### src/rtl/gray_window_gen_if.sv
// rtl/gray_window_gen_if.sv - pixel stream, line-buffer and window bus of gray_window_gen
`ifndef CNN_DATA_IN_W
`define CNN_DATA_IN_W 8
`endif
`ifndef CNN_GRAY_BUFFER_ADDR_W
`define CNN_GRAY_BUFFER_ADDR_W 5
`endif

interface gray_window_gen_if #(
  parameter int DW = `CNN_DATA_IN_W,
  parameter int AW = `CNN_GRAY_BUFFER_ADDR_W
);
  logic            pix_valid;
  logic [DW-1:0]   pix_in;
  logic [1:0]      lb_wen;
  logic [AW-1:0]   lb_waddr;
  logic [DW-1:0]   lb0_din;
  logic [DW-1:0]   lb1_din;
  logic            lb_ren;
  logic [AW-1:0]   lb_raddr;
  logic [DW-1:0]   lb0_rdata;
  logic [DW-1:0]   lb1_rdata;
  logic [9*DW-1:0] win_out;
  logic            win_valid;
  logic            frame_done;

  modport master (
    output pix_valid, pix_in, lb0_rdata, lb1_rdata,
    input  lb_wen, lb_waddr, lb0_din, lb1_din, lb_ren, lb_raddr,
    input  win_out, win_valid, frame_done
  );

  modport slave (
    input  pix_valid, pix_in, lb0_rdata, lb1_rdata,
    output lb_wen, lb_waddr, lb0_din, lb1_din, lb_ren, lb_raddr,
    output win_out, win_valid, frame_done
  );
endinterface

### src/rtl/gray_window_gen.sv
// rtl/gray_window_gen.sv - line-buffer controller and 3x3 window former for the gray input path
`ifndef CNN_DATA_IN_W
`define CNN_DATA_IN_W 8
`endif
`ifndef CNN_GRAY_BUFFER_ADDR_W
`define CNN_GRAY_BUFFER_ADDR_W 5
`endif

module gray_window_gen #(
  parameter int IMG_IN_WIDTH  = 28,
  parameter int IMG_IN_HEIGHT = 28
) (
  input  logic            clk,
  input  logic            rst,
  gray_window_gen_if.slave bus
);
  localparam int DW = `CNN_DATA_IN_W;
  localparam int AW = `CNN_GRAY_BUFFER_ADDR_W;
  localparam int RW = (IMG_IN_HEIGHT > 4) ? $clog2(IMG_IN_HEIGHT) : 2;
  localparam logic [AW-1:0] COL_LAST = AW'(IMG_IN_WIDTH - 1);
  localparam logic [RW-1:0] ROW_LAST = RW'(IMG_IN_HEIGHT - 1);

  logic [AW-1:0]   col;
  logic [RW-1:0]   row;
  logic [AW-1:0]   col_d;
  logic [RW-1:0]   row_d;
  logic [DW-1:0]   pix_d;
  logic            v1;
  logic            last_d;
  logic [DW-1:0]   win [3][3];
  logic [9*DW-1:0] win_flat;
  logic            win_valid_q;
  logic            frame_done_q;
  logic            accept;
  logic            wr;
  logic            at_col_last;
  logic            at_row_last;

  assign accept      = bus.pix_valid & ~rst;
  assign wr          = v1 & ~rst;
  assign at_col_last = (col == COL_LAST);
  assign at_row_last = (row == ROW_LAST);

  // Read is issued in the pixel's own cycle; the write to the same address follows
  // one cycle later, once both buffers have returned their old contents.
  assign bus.lb_ren   = accept;
  assign bus.lb_raddr = accept ? col : '0;
  assign bus.lb_wen   = {2{wr}};
  assign bus.lb_waddr = wr ? col_d : '0;
  assign bus.lb0_din  = wr ? pix_d : '0;
  assign bus.lb1_din  = wr ? bus.lb0_rdata : '0;

  always_ff @(posedge clk) begin
    if (rst) begin
      col          <= '0;
      row          <= '0;
      col_d        <= '0;
      row_d        <= '0;
      pix_d        <= '0;
      v1           <= 1'b0;
      last_d       <= 1'b0;
      win_valid_q  <= 1'b0;
      frame_done_q <= 1'b0;
      for (int i = 0; i < 3; i++) begin
        for (int j = 0; j < 3; j++) begin
          win[i][j] <= '0;
        end
      end
    end else begin
      if (bus.pix_valid) begin
        col    <= at_col_last ? '0 : col + 1'b1;
        if (at_col_last) begin
          row <= at_row_last ? '0 : row + 1'b1;
        end
        pix_d  <= bus.pix_in;
        col_d  <= col;
        row_d  <= row;
        last_d <= at_row_last & at_col_last;
      end
      v1           <= bus.pix_valid;
      win_valid_q  <= v1 && (row_d >= RW'(2)) && (col_d >= AW'(2));
      frame_done_q <= v1 & last_d;
      // Newest column enters at j=2: top from LB1 (r-2), middle from LB0 (r-1), bottom is live.
      if (v1) begin
        for (int i = 0; i < 3; i++) begin
          win[i][0] <= win[i][1];
          win[i][1] <= win[i][2];
        end
        win[0][2] <= bus.lb1_rdata;
        win[1][2] <= bus.lb0_rdata;
        win[2][2] <= pix_d;
      end
    end
  end

  always_comb begin
    win_flat = '0;
    for (int i = 0; i < 3; i++) begin
      for (int j = 0; j < 3; j++) begin
        win_flat[(3*i+j)*DW +: DW] = win[i][j];
      end
    end
  end

  assign bus.win_out    = win_flat;
  assign bus.win_valid  = win_valid_q;
  assign bus.frame_done = frame_done_q;

endmodule

### src/flat_wrapper.sv
// flat-port wrapper written by rule: the top's interface ports become plain ports
module gray_window_gen_flat 
#(
  parameter int IMG_IN_WIDTH  = 28,
  parameter int IMG_IN_HEIGHT = 28
)
  (clk, rst, bus_pix_valid, bus_pix_in, bus_lb0_rdata, bus_lb1_rdata, bus_lb_wen, bus_lb_waddr, bus_lb0_din, bus_lb1_din, bus_lb_ren, bus_lb_raddr, bus_win_out, bus_win_valid, bus_frame_done);
  gray_window_gen_if bus_i ();
  input  logic clk;
  input  logic rst;
  input wire logic [$bits(bus_i.pix_valid)-1:0] bus_pix_valid;
  input wire logic [$bits(bus_i.pix_in)-1:0] bus_pix_in;
  input wire logic [$bits(bus_i.lb0_rdata)-1:0] bus_lb0_rdata;
  input wire logic [$bits(bus_i.lb1_rdata)-1:0] bus_lb1_rdata;
  output wire logic [$bits(bus_i.lb_wen)-1:0] bus_lb_wen;
  output wire logic [$bits(bus_i.lb_waddr)-1:0] bus_lb_waddr;
  output wire logic [$bits(bus_i.lb0_din)-1:0] bus_lb0_din;
  output wire logic [$bits(bus_i.lb1_din)-1:0] bus_lb1_din;
  output wire logic [$bits(bus_i.lb_ren)-1:0] bus_lb_ren;
  output wire logic [$bits(bus_i.lb_raddr)-1:0] bus_lb_raddr;
  output wire logic [$bits(bus_i.win_out)-1:0] bus_win_out;
  output wire logic [$bits(bus_i.win_valid)-1:0] bus_win_valid;
  output wire logic [$bits(bus_i.frame_done)-1:0] bus_frame_done;
  assign bus_i.pix_valid = bus_pix_valid;
  assign bus_i.pix_in = bus_pix_in;
  assign bus_i.lb0_rdata = bus_lb0_rdata;
  assign bus_i.lb1_rdata = bus_lb1_rdata;
  assign bus_lb_wen = bus_i.lb_wen;
  assign bus_lb_waddr = bus_i.lb_waddr;
  assign bus_lb0_din = bus_i.lb0_din;
  assign bus_lb1_din = bus_i.lb1_din;
  assign bus_lb_ren = bus_i.lb_ren;
  assign bus_lb_raddr = bus_i.lb_raddr;
  assign bus_win_out = bus_i.win_out;
  assign bus_win_valid = bus_i.win_valid;
  assign bus_frame_done = bus_i.frame_done;
  gray_window_gen #(.IMG_IN_WIDTH(IMG_IN_WIDTH), .IMG_IN_HEIGHT(IMG_IN_HEIGHT)) u_core (.clk(clk), .rst(rst), .bus(bus_i));
endmodule
### config.mk
export PLATFORM = ihp-sg13g2
export DESIGN_NAME = gray_window_gen_flat
export DESIGN_NICKNAME = d
export VERILOG_FILES = /design/src/rtl/gray_window_gen_if.sv /design/src/rtl/gray_window_gen.sv /design/src/flat_wrapper.sv
export SDC_FILE = /design/constraint.sdc
export NUM_CORES = 1
export LEC_CHECK = 0
export BUFFER_PORTS_ARGS = -buffer_cell sg13g2_buf_2
export CAP_MARGIN = 15
export CORE_ASPECT_RATIO = 2
export CORE_UTILIZATION = 50
export DETAILED_ROUTE_END_ITERATION = 10
export PLACE_DENSITY = 0.77
export SLEW_MARGIN = 20
export SYNTH_ARGS = -nofsm -noshare
export SYNTH_HDL_FRONTEND = slang
export SYNTH_SLANG_ARGS = --single-unit
export TNS_END_PERCENT = 30
### constraint.sdc
create_clock -name clk -period 2.71 [get_ports clk]
set_input_delay 0.1355 -clock clk [delete_from_list [all_inputs] [get_ports clk]]
set_output_delay 0.1355 -clock clk [all_outputs]
set_load 0.01 [all_outputs]
==> impl_metrics.py, run 1 <==
metrics = {
    "route": {
        "dr_wl_metal3_um": 6440,
        "routed-via-count": 3897,
        "wl_metal4_um": 218,
        "avgRoutedWirePerCell_um": 22.0,
        "drcViolationCount": 0,
        "drt-metal2-wl_um": 10100,
        "first_pass_iters": 4,
        "drtIter0Drc": 242,
        "vias_per_cell": 5.13,
        "drtAntennaViolNets": 0,
        "drt_wl_total_um": 16700,
        "topRoutingLayerUsed": "Metal4",
    },
    "finish": {
        "drive_above_1_share_pct": 19.3,
        "nNetsFinal": 780,
        "fin_util_pct": 69.3,
        "mostFrequentLayoutCells": "buf_2, dfrbpq_1, tiehi",
        "antenna_cells": 0,
        "fin_area_um2": 11200,
        "layout_commonest_cell": "buf_2",
        "area_delta_synth_final_pct": 33.9,
        "fillers": 786,
    },
    "min_path": {
        "whs_path_depth": 3,
        "hold_class": "input port to register",
        "hold_end": "u_core.win[0][1]",
        "hp-start": "bus_lb1_rdata[1]",
    },
    "die": {
        "num_rows": 47,
        "die_w_um": 126,
        "dieArea_um2": 27500,
        "start_util_pct": 51.8,
        "die_height_um": 218,
        "core_um2": 16100,
        "io_pins": 130,
        "n_tap_cell": 0,
    },
    "clock_network": {
        "numCtsBuffers": 17,
        "cts.clk_slew.worst_paths_ns": 0.03,
        "clk_path_buf_depth": 2,
        "cts.sinks": 103,
        "root_buffer": "buf_8",
        "insertion_delay_ns": 0.29,
        "cts_max_level": 4,
        "cts-resized-gates": 0,
        "cts_tree": "built",
    },
    "grt": {
        "grt_pass1_wl_um": 26400,
        "grt_pass1_vias": 3926,
        "grt_start_max_net_pins": 17,
        "overflow": 0,
        "antenna_found_initial": 0,
        "track_usage_pct": 8.57,
    },
    "place": {
        "placed_cell_area_um2": 10300,
        "gp_congestion": 0.581,
        "hpwl_um": 13500,
        "dp_slack_ns": 1.41,
        "portBuffers": 129,
    },
    "sta": {
        "rsz0062_at_grt": "false",
        "max-slew-margin-rel_pct": 89.5,
        "min_period_ns": 1.63,
        "drv_fanout": 1,
        "final-hold-violation-count": 0,
        "max_freq_ghz": 0.613,
        "maxSlewViolCount": 0,
        "whs_ns": 0.0186,
        "period_share_pct": 60.2,
        "finClkSkew_ns": 0.00459,
        "setup_viol": 0,
        "tightestPinTransition_ns": 0.263,
        "worst_slack_ns": 1.08,
        "fin_tns_setup_ns": 0,
    },
    "yosys": {
        "ys_seq_area_share_pct": 60.5,
        "synth_area_per_cell_um2": 17.1,
        "netlist_instances": 488,
        "ys_types": 24,
        "ys_seq_elements": 103,
        "syn_area_um2": 8340,
        "synth-main-ff-cell": "dfrbpq_1",
        "yosysWarnings": 2,
    },
    "status": {
        "violations": "max-fanout violations",
        "status": "finished, violations left",
    },
    "power": {
        "power_density_nw_per_um2": 321,
        "vdd_drop_max_uv": 4060,
        "p_leak_nw": 371,
    },
    "critical_path": {
        "rrSetupSlack_ns": 1.40,
        "r2r_cells": 7,
        "cp-end-kind": "output port",
        "worstSetupPathType": "input port to output port",
        "r2r_end": "u_core.win[0][15]",
        "arrival_ns": 1.50,
        "start_kind": "input port",
        "cp.required_ns": 2.57,
        "reg2reg_from": "u_core.v1",
        "crit_fanout": 8,
    },
    "flow_run": {
        "drv_cap": 0,
    },
}
## area by class of cell
cell class / instances / area [um^2] / share of cell area [%]
multi-input combinational: 342 / 2990 / 26.8
timing repair buffer: 181 / 1570 / 14.0
clock inverter: 9 / 49.0 / 0.438
tie: 103 / 748 / 6.69
clock buffer: 17 / 749 / 6.70
inverter: 5 / 27.2 / 0.244
sequential: 103 / 5050 / 45.1
## registers in the layout, indices dropped and copies added (netlist names), 4 cells and up
name	flops
u_core.win	72
u_core.pix_d	8
u_core.col	5
u_core.col_d	5
u_core.row	5
u_core.row_d	4
## synthesized netlist by cell type (3+ instances only)
library cell	n	area share [%]
buf_1	35	3.0
a21oi_1	96	10
nand4_1	3	0.39
nand2b_1	92	10
nor4_1	4	0.52
xnor2_1	3	0.52
nor3_1	3	0.33
and2_1	26	2.8
nand2_1	93	8.1
inv_1	5	0.33
nor2_1	7	0.61
nor2b_1	4	0.43
dfrbpq_1	103	60
## where the power goes
part           internal [mW]  switching [mW]  total (mW)
Combinational         0.0693          0.0868       0.156
Clock                  0.893           0.432        1.32
Sequential              2.10          0.0165        2.11
Total                   3.06           0.535        3.59
## what timing repair did
action | in CTS | in global routing
setup buffers | 0 | 0
hold buffers | 1 | 1
hold endpoints to repair | 1 | 1
## worst max-delay path, stage by stage
cell	delay, ns
dlygate4sd3_1	0.36
buf_2	0.11
nor2b_1	0.23
buf_1	0.19
buf_1	0.16
buf_1	0.13
and2_1	0.10
buf_2	0.08
## metal layers
metal | GRT usage, % | vias up
Metal3 | 11.6 | 60
Metal1 | - | 2099
Metal2 | 24.0 | 1738
Metal5 | 0 | -
Metal4 | 0.0335 | 0
## through the flow
| stage | instances | power [mW] |
|---|---|---|
| final | 760 | 3.59 |
| after global routing | 760 | 3.69 |
| after CTS | 759 | 3.61 |
| after detailed placement | 732 | 2.28 |
| after global placement | 732 | 2.28 |
| after floorplan | 590 | 2.22 |
## worst max-delay path by stage
stage / cells past startpoint / endpoint / from
floorplan: 4 / u_core.last_d / u_core.col[1]
global placement: 7 / u_core.win[0][15] / u_core.v1
detailed placement: 7 / u_core.win[0][15] / u_core.v1
CTS: 8 / bus_lb0_din[0] / rst
global route: 8 / bus_lb1_din[5] / rst
finish: 8 / bus_lb0_din[0] / rst
## cell families after synthesis
group	after synthesis	synth area share (%)
simple gates	238	24.1
flops	103	60.5
compound gates	99	10.9
buf+inv	42	3.59
xor+xnor	4	0.696
mux	1	0.217
other cells	1	0.0870
No activity file was read; power rests on OpenSTA's default activity.
==> inputs of run 2 (changes only) <==
- CORE_UTILIZATION: 50 -> 48
- clock period: 2.71 -> 1.3 ns (I/O delays scaled with it)
==> run 2 against run 1 <==
Effect of this change:
- the flow still finishes with violations (max-fanout violations)
- worst setup slack worse by 0.97 ns
- clock power is 110% higher
- via count is 1.6% higher
- final area is 4.1% higher
- first-iteration DRC count is 8.3% higher
- worst hold slack better by 0.0030 ns
- wire length is 4.0% higher
- final cell count is 3.9% higher
- die area is 3.2% higher
- critical endpoint is now bus_lb1_din[2]
- largest cell class unchanged
==> impl_metrics.py, run 2 (synthesized netlist as in run 1, its figures left out) <==
metrics = {
    "grt": {
        "overflow": 0,
        "busiest_layer": "Metal2",
        "grt_start_max_net_pins": 17,
        "grt_pass1_wl_um": 26800,
        "metal3_usage_pct": 11.5,
        "track_usage_pct": 8.60,
        "grtUsagemetal4_pct": 0.147,
        "grt_pass1_vias": 4014,
        "antenna_found_initial": 0,
        "use_metal2_pct": 24.1,
    },
    "route": {
        "drt_wl_total_um": 17400,
        "routed-via-count": 3958,
        "avgRoutedWirePerCell_um": 22.0,
        "drtAntennaViolNets": 0,
        "drtIter0Drc": 262,
        "first_pass_iters": 4,
        "vias_per_cell": 5.01,
        "drcViolationCount": 0,
    },
    "critical_path": {
        "worstSetupPathType": "register to output port",
        "r2r_cells": 4,
        "crit_fanout": 8,
        "critPathLaunch": "u_core.v1",
        "reg2reg_from": "u_core.col[3]",
        "cp.required_ns": 1.24,
        "r2r_end": "u_core.last_d",
        "cp-end-kind": "output port",
        "start_kind": "register",
        "endpoint": "bus_lb1_din[2]",
        "arrival_ns": 1.13,
        "rrSetupSlack_ns": 0.26,
    },
    "status": {
        "violations": "max-fanout violations",
        "status": "finished, violations left",
    },
    "clock_network": {
        "cts_tree": "built",
        "numCtsBuffers": 17,
        "cts.sinks": 103,
        "cts_max_level": 4,
        "cts.clk_slew.worst_paths_ns": 0.03,
        "root_buffer": "buf_8",
        "clk_path_buf_depth": 2,
        "insertion_delay_ns": 0.30,
    },
    "sta": {
        "drv_fanout": 1,
        "period_share_pct": 91.6,
        "tightestPinTransition_ns": 0.219,
        "finClkSkew_ns": 0.00542,
        "fin_tns_setup_ns": 0,
        "whs_ns": 0.0217,
        "min_period_ns": 1.19,
        "maxSlewViolCount": 0,
        "max_freq_ghz": 0.840,
        "final-hold-violation-count": 0,
        "rsz0062_at_grt": "false",
        "max-slew-margin-rel_pct": 91.3,
        "setup_viol": 0,
    },
    "die": {
        "core_um2": 16800,
        "io_pins": 130,
        "die_w_um": 128,
        "n_tap_cell": 0,
        "start_util_pct": 49.6,
        "dieArea_um2": 28400,
        "die_height_um": 221,
        "num_rows": 48,
    },
    "power": {
        "power_density_nw_per_um2": 650,
        "p_switching_mw": 1.14,
        "switching_share_pct": 15.1,
        "vdd_drop_max_uv": 6290,
        "power.total_mw": 7.56,
        "p_clk_share_pct": 36.7,
        "power.internal_mw": 6.42,
        "p_leak_nw": 400,
        "combinationalPowerShare_pct": 5.1,
        "seqPwrFrac_pct": 58.2,
    },
    "finish": {
        "regArea_um2": 5050,
        "area_delta_synth_final_pct": 39.5,
        "antenna_cells": 0,
        "drive_above_1_share_pct": 19.6,
        "multi_input_area_um2": 3000,
        "fillers": 781,
        "reg_top3": "u_core.win (72), u_core.pix_d (8)",
        "mostFrequentLayoutCells": "buf_2, dfrbpq_1, tiehi",
        "final_cells": 790,
        "regMostFlops": "u_core.win",
        "largest_reg_flops": 72,
        "fin_util_pct": 69.2,
        "layout_commonest_cell": "buf_2",
        "nNetsFinal": 810,
    },
    "place": {
        "hpwl_um": 13200,
        "portBuffers": 129,
        "gp_congestion": 0.542,
        "dp.cells": 738,
    },
    "min_path": {
        "hold_class": "input port to register",
        "whs_path_depth": 3,
    },
    "flow_run": {
        "drv_cap": 0,
    },
}
## run 2: what timing repair did
item,CTS,global route
cloned,0,0
endpoints found under the hold margin,27,0
endpoints found under the setup margin,16,21
setup buffers,0,1
gates resized for setup,1,2
hold buffers,25,0
## run 2: cell type report
cell class / instances / area share, %
Clock inverter: 9 / 0.421
Timing Repair Buffer: 211 / 17.4
Clock buffer: 17 / 6.44
Multi-Input combinational cell: 342 / 25.7
Sequential cell: 103 / 43.4
Tie cell: 103 / 6.42
Inverter: 5 / 0.234
## run 2: power groups by stage
| stage | clock (mW) | sequential (mW) | combinational (mW) |
|---|---|---|---|
| 6_report | 2.78 | 4.40 | 0.383 |
| 5_1_grt | 2.94 | 4.40 | 0.421 |
| 4_1_cts | 2.82 | 4.40 | 0.374 |
| 3_5_place_dp | 0 | 4.44 | 0.325 |
| 3_3_place_gp | 0 | 4.44 | 0.319 |
| 2_1_floorplan | 0 | 4.44 | 0.193 |
## run 2: how the worst min path moves through the flow
stage	start	endpoint	slack, ns
2_1_floorplan	bus_pix_in[0]	u_core.pix_d[0]	0.17
3_3_place_gp	bus_lb1_rdata[2]	u_core.win[0][2]	0.23
3_5_place_dp	bus_pix_in[2]	u_core.pix_d[2]	0.24
4_1_cts	bus_pix_valid	u_core.row_d[2]	0.009
5_1_grt	bus_pix_valid	u_core.row_d[2]	0.03
6_report	bus_pix_valid	u_core.row_d[2]	0.02
## run 2: routing by layer
layer / part of all wire [%] / vias up / wire length [um]
Metal1: - / 2164 / -
Metal2: 61 / 1741 / 10600
Metal3: 38 / 53 / 6560
Metal4: 1.5 / 0 / 254
Metal5: 0 / - / 0
## run 2: per-stage QoR
| stage | cell area (um^2) | worst slack (ns) |
|---|---|---|
| 3_5_place_dp | 10400 | 0.249 |
| 5_1_grt | 11600 | 0.00951 |
| 6_report | 11600 | 0.110 |
| 3_3_place_gp | 10400 | 0.318 |
| 2_1_floorplan | 9080 | 0.378 |
| 4_1_cts | 11600 | 0.0371 |
## run 2: worst max-delay path: stages, from the launching register on
cell and delay [ns]:
dfrbpq_1 0.26, nor2b_2 0.19, buf_1 0.17, and2_1 0.13
buf_2 0.09
==> inputs of run 3 (changes only) <==
- ABC_AREA: not set -> 1
- CORE_UTILIZATION: 48 -> 50
- clock period: 1.3 -> 1.1 ns (I/O delays scaled with it)
==> run 3 against run 2 <==
Effect of this change:
- the run still ends with max-fanout violations unresolved
- critical endpoint is now bus_lb1_din[4]
- largest power group unchanged
- non-clock buffer count down 19
- sequential cell count is the same
- power is 17% higher
==> impl_metrics.py, run 3 <==
metrics = {
    "route": {
        "vias_per_cell": 4.89,
        "routed-via-count": 3655,
        "avgRoutedWirePerCell_um": 22.3,
        "drtIter0Drc": 232,
        "drcViolationCount": 0,
        "drtAntennaViolNets": 0,
        "drt-metal2-wl_um": 9980,
        "wl_metal4_um": 586,
        "dr_wl_metal3_um": 6090,
        "drt_wl_total_um": 16700,
        "first_pass_iters": 4,
    },
    "yosys": {
        "synth_xor_area_share_pct": 0,
        "netlist_top_cells_area": "dfrbpq_1, o21ai_1, nand2_1, inv_1, nor2_1",
        "ys_seq_area_share_pct": 64.3,
        "netlist_instances": 452,
        "ys_top_cells_by_count": "dfrbpq_1, nand2_1, inv_1, o21ai_1, nor2_1",
        "synth_simple_gate_area_share_pct": 13.7,
        "synthMuxAreaShare_pct": 0,
        "ys_seq_elements": 103,
        "synth_area_leader_cell": "dfrbpq_1",
        "yosysMostFrequentCell": "dfrbpq_1",
        "ys_types": 20,
        "synth-main-ff-cell": "dfrbpq_1",
        "synth_comb_area_leader": "simple AND/OR/NAND/NOR gates",
        "yosysWarnings": 2,
        "yosysTopAreaCellShare_pct": 64.3,
        "synth_compound_area_share_pct": 13.4,
        "syn_area_um2": 7840,
        "synth_area_per_cell_um2": 17.4,
    },
    "power": {
        "switching_share_pct": 14.9,
        "p_leak_nw": 338,
        "power_density_nw_per_um2": 801,
        "p_switching_mw": 1.33,
        "vdd_drop_max_uv": 6360,
        "p_clk_share_pct": 36.7,
        "seqPwrFrac_pct": 58.7,
        "power.total_mw": 8.89,
        "combinationalPowerShare_pct": 4.6,
        "power.internal_mw": 7.56,
    },
    "grt": {
        "grt_start_max_net_pins": 17,
        "overflow": 0,
        "grt_pass1_vias": 3693,
        "grt_pass1_wl_um": 25500,
        "antenna_found_initial": 0,
        "track_usage_pct": 8.79,
    },
    "critical_path": {
        "cp.required_ns": 1.04,
        "crit_fanout": 8,
        "arrival_ns": 0.97,
        "start_kind": "register",
        "worstSetupPathType": "register to output port",
        "cp-end-kind": "output port",
    },
    "clock_network": {
        "cts.clk_slew.worst_paths_ns": 0.03,
        "numCtsBuffers": 17,
        "cts_tree": "built",
        "clk_path_buf_depth": 2,
        "insertion_delay_ns": 0.29,
        "cts_max_level": 4,
        "root_buffer": "buf_8",
        "cts_setup_buffers": 0,
        "cts.sinks": 103,
    },
    "status": {
        "status": "finished, violations left",
        "violations": "max-fanout violations",
    },
    "sta": {
        "max-slew-margin-rel_pct": 92.3,
        "rsz0062_at_grt": "true",
        "setup_viol": 0,
        "final-hold-violation-count": 0,
        "min_period_ns": 1.03,
        "maxSlewViolCount": 0,
        "period_share_pct": 93.5,
        "tightestPinTransition_ns": 0.192,
        "finClkSkew_ns": 0.00780,
        "worst_slack_ns": 0.0716,
        "drv_fanout": 1,
        "max_freq_ghz": 0.972,
    },
    "finish": {
        "fin_area_um2": 11100,
        "mostFrequentLayoutCells": "buf_2, dfrbpq_1, tiehi",
        "layout_commonest_cell": "buf_2",
        "area_delta_synth_final_pct": 41.5,
        "antenna_cells": 0,
        "regMostFlops": "u_core.win",
        "drive_above_1_share_pct": 23.3,
        "largest_reg_flops": 72,
        "nNetsFinal": 767,
        "reg_top3": "u_core.win (72), u_core.pix_d (8)",
    },
    "place": {
        "portBuffers": 129,
        "placed_cell_area_um2": 9790,
        "dp_slack_ns": 0.145,
        "hpwl_um": 12700,
        "gp_congestion": 0.556,
    },
    "die": {
        "die_height_um": 212,
        "core_um2": 15300,
        "dieArea_um2": 26200,
        "n_tap_cell": 0,
        "die_w_um": 124,
        "start_util_pct": 51.4,
        "io_pins": 130,
        "num_rows": 46,
    },
    "flow_run": {
        "drv_cap": 0,
    },
    "min_path": {
        "hold_class": "input port to register",
    },
}
-- run 3: worst paths after layout --
path / startpoint / to / slack (ns) / cells past startpoint
min reg2reg: u_core.last_d / u_core.bus.frame_done / 0.27 / 1
min: rst / u_core.col[3] / 0.06 / 4
max: u_core.v1 / bus_lb1_din[4] / 0.07 / 5
max reg2reg: u_core.v1 / u_core.win[0][60] / 0.16 / 5
-- run 3: what timing repair did --
item,4_1_cts,5_1_grt
endpoints found under the hold margin,24,2
endpoints found under the setup margin,14,17
pin swaps,0,0
hold buffers,24,2
resized for setup,6,15
-- run 3: per-layer routing --
layer   track usage, %  vias up  share of wire, %
Metal3            11.4       94                37
Metal1               -     1982                 -
Metal5               0        -                 0
Metal4           0.376        0               3.5
Metal2            25.3     1579                60
-- run 3: logic make-up (layout without fill, tap and decap cells) --
logic type / Yosys count / count (layout)
and+or+nand+nor: 137 / 137
other: 1 / 103
buffers and inverters: 102 / 295
AOI/OAI and AO/OA: 109 / 109
DFF: 103 / 103
-- run 3: cell type report --
class / count / area [um^2]
sequential: 103 / 5050
fill: 692 / 4170
multi-input combinational: 246 / 2160
timing repair buffer: 192 / 1920
clock buffer: 17 / 749
tie: 103 / 748
inverter: 77 / 426
clock inverter: 9 / 49.0
-- run 3: power by group through the flow --
stage | registers [mW] | logic (mW) | clock network (mW)
floorplan | 5.26 | 0.187 | 0
global placement | 5.25 | 0.321 | 0
detailed placement | 5.26 | 0.328 | 0
CTS | 5.21 | 0.387 | 3.32
global route | 5.21 | 0.456 | 3.44
finish | 5.21 | 0.410 | 3.26
-- run 3: per-stage QoR --
stage	TNS (ns)	std cells	hold slack, ns	utilization [%]
2_1_floorplan	0	554	0.165	-
3_3_place_gp	0	695	0.229	64.1
3_5_place_dp	0	695	0.237	64.1
4_1_cts	-0.00327	745	0.00258	72.1
5_1_grt	-0.0244	747	0.0876	72.7
6_report	0	747	0.0629	72.7
-- run 3: worst max-delay path, stage by stage (launching register included) --
cell and delay, ns:
dfrbpq_1 0.19, nand2_2 0.10, buf_8 0.11, buf_4 0.10, nor2b_2 0.08, buf_2 0.11
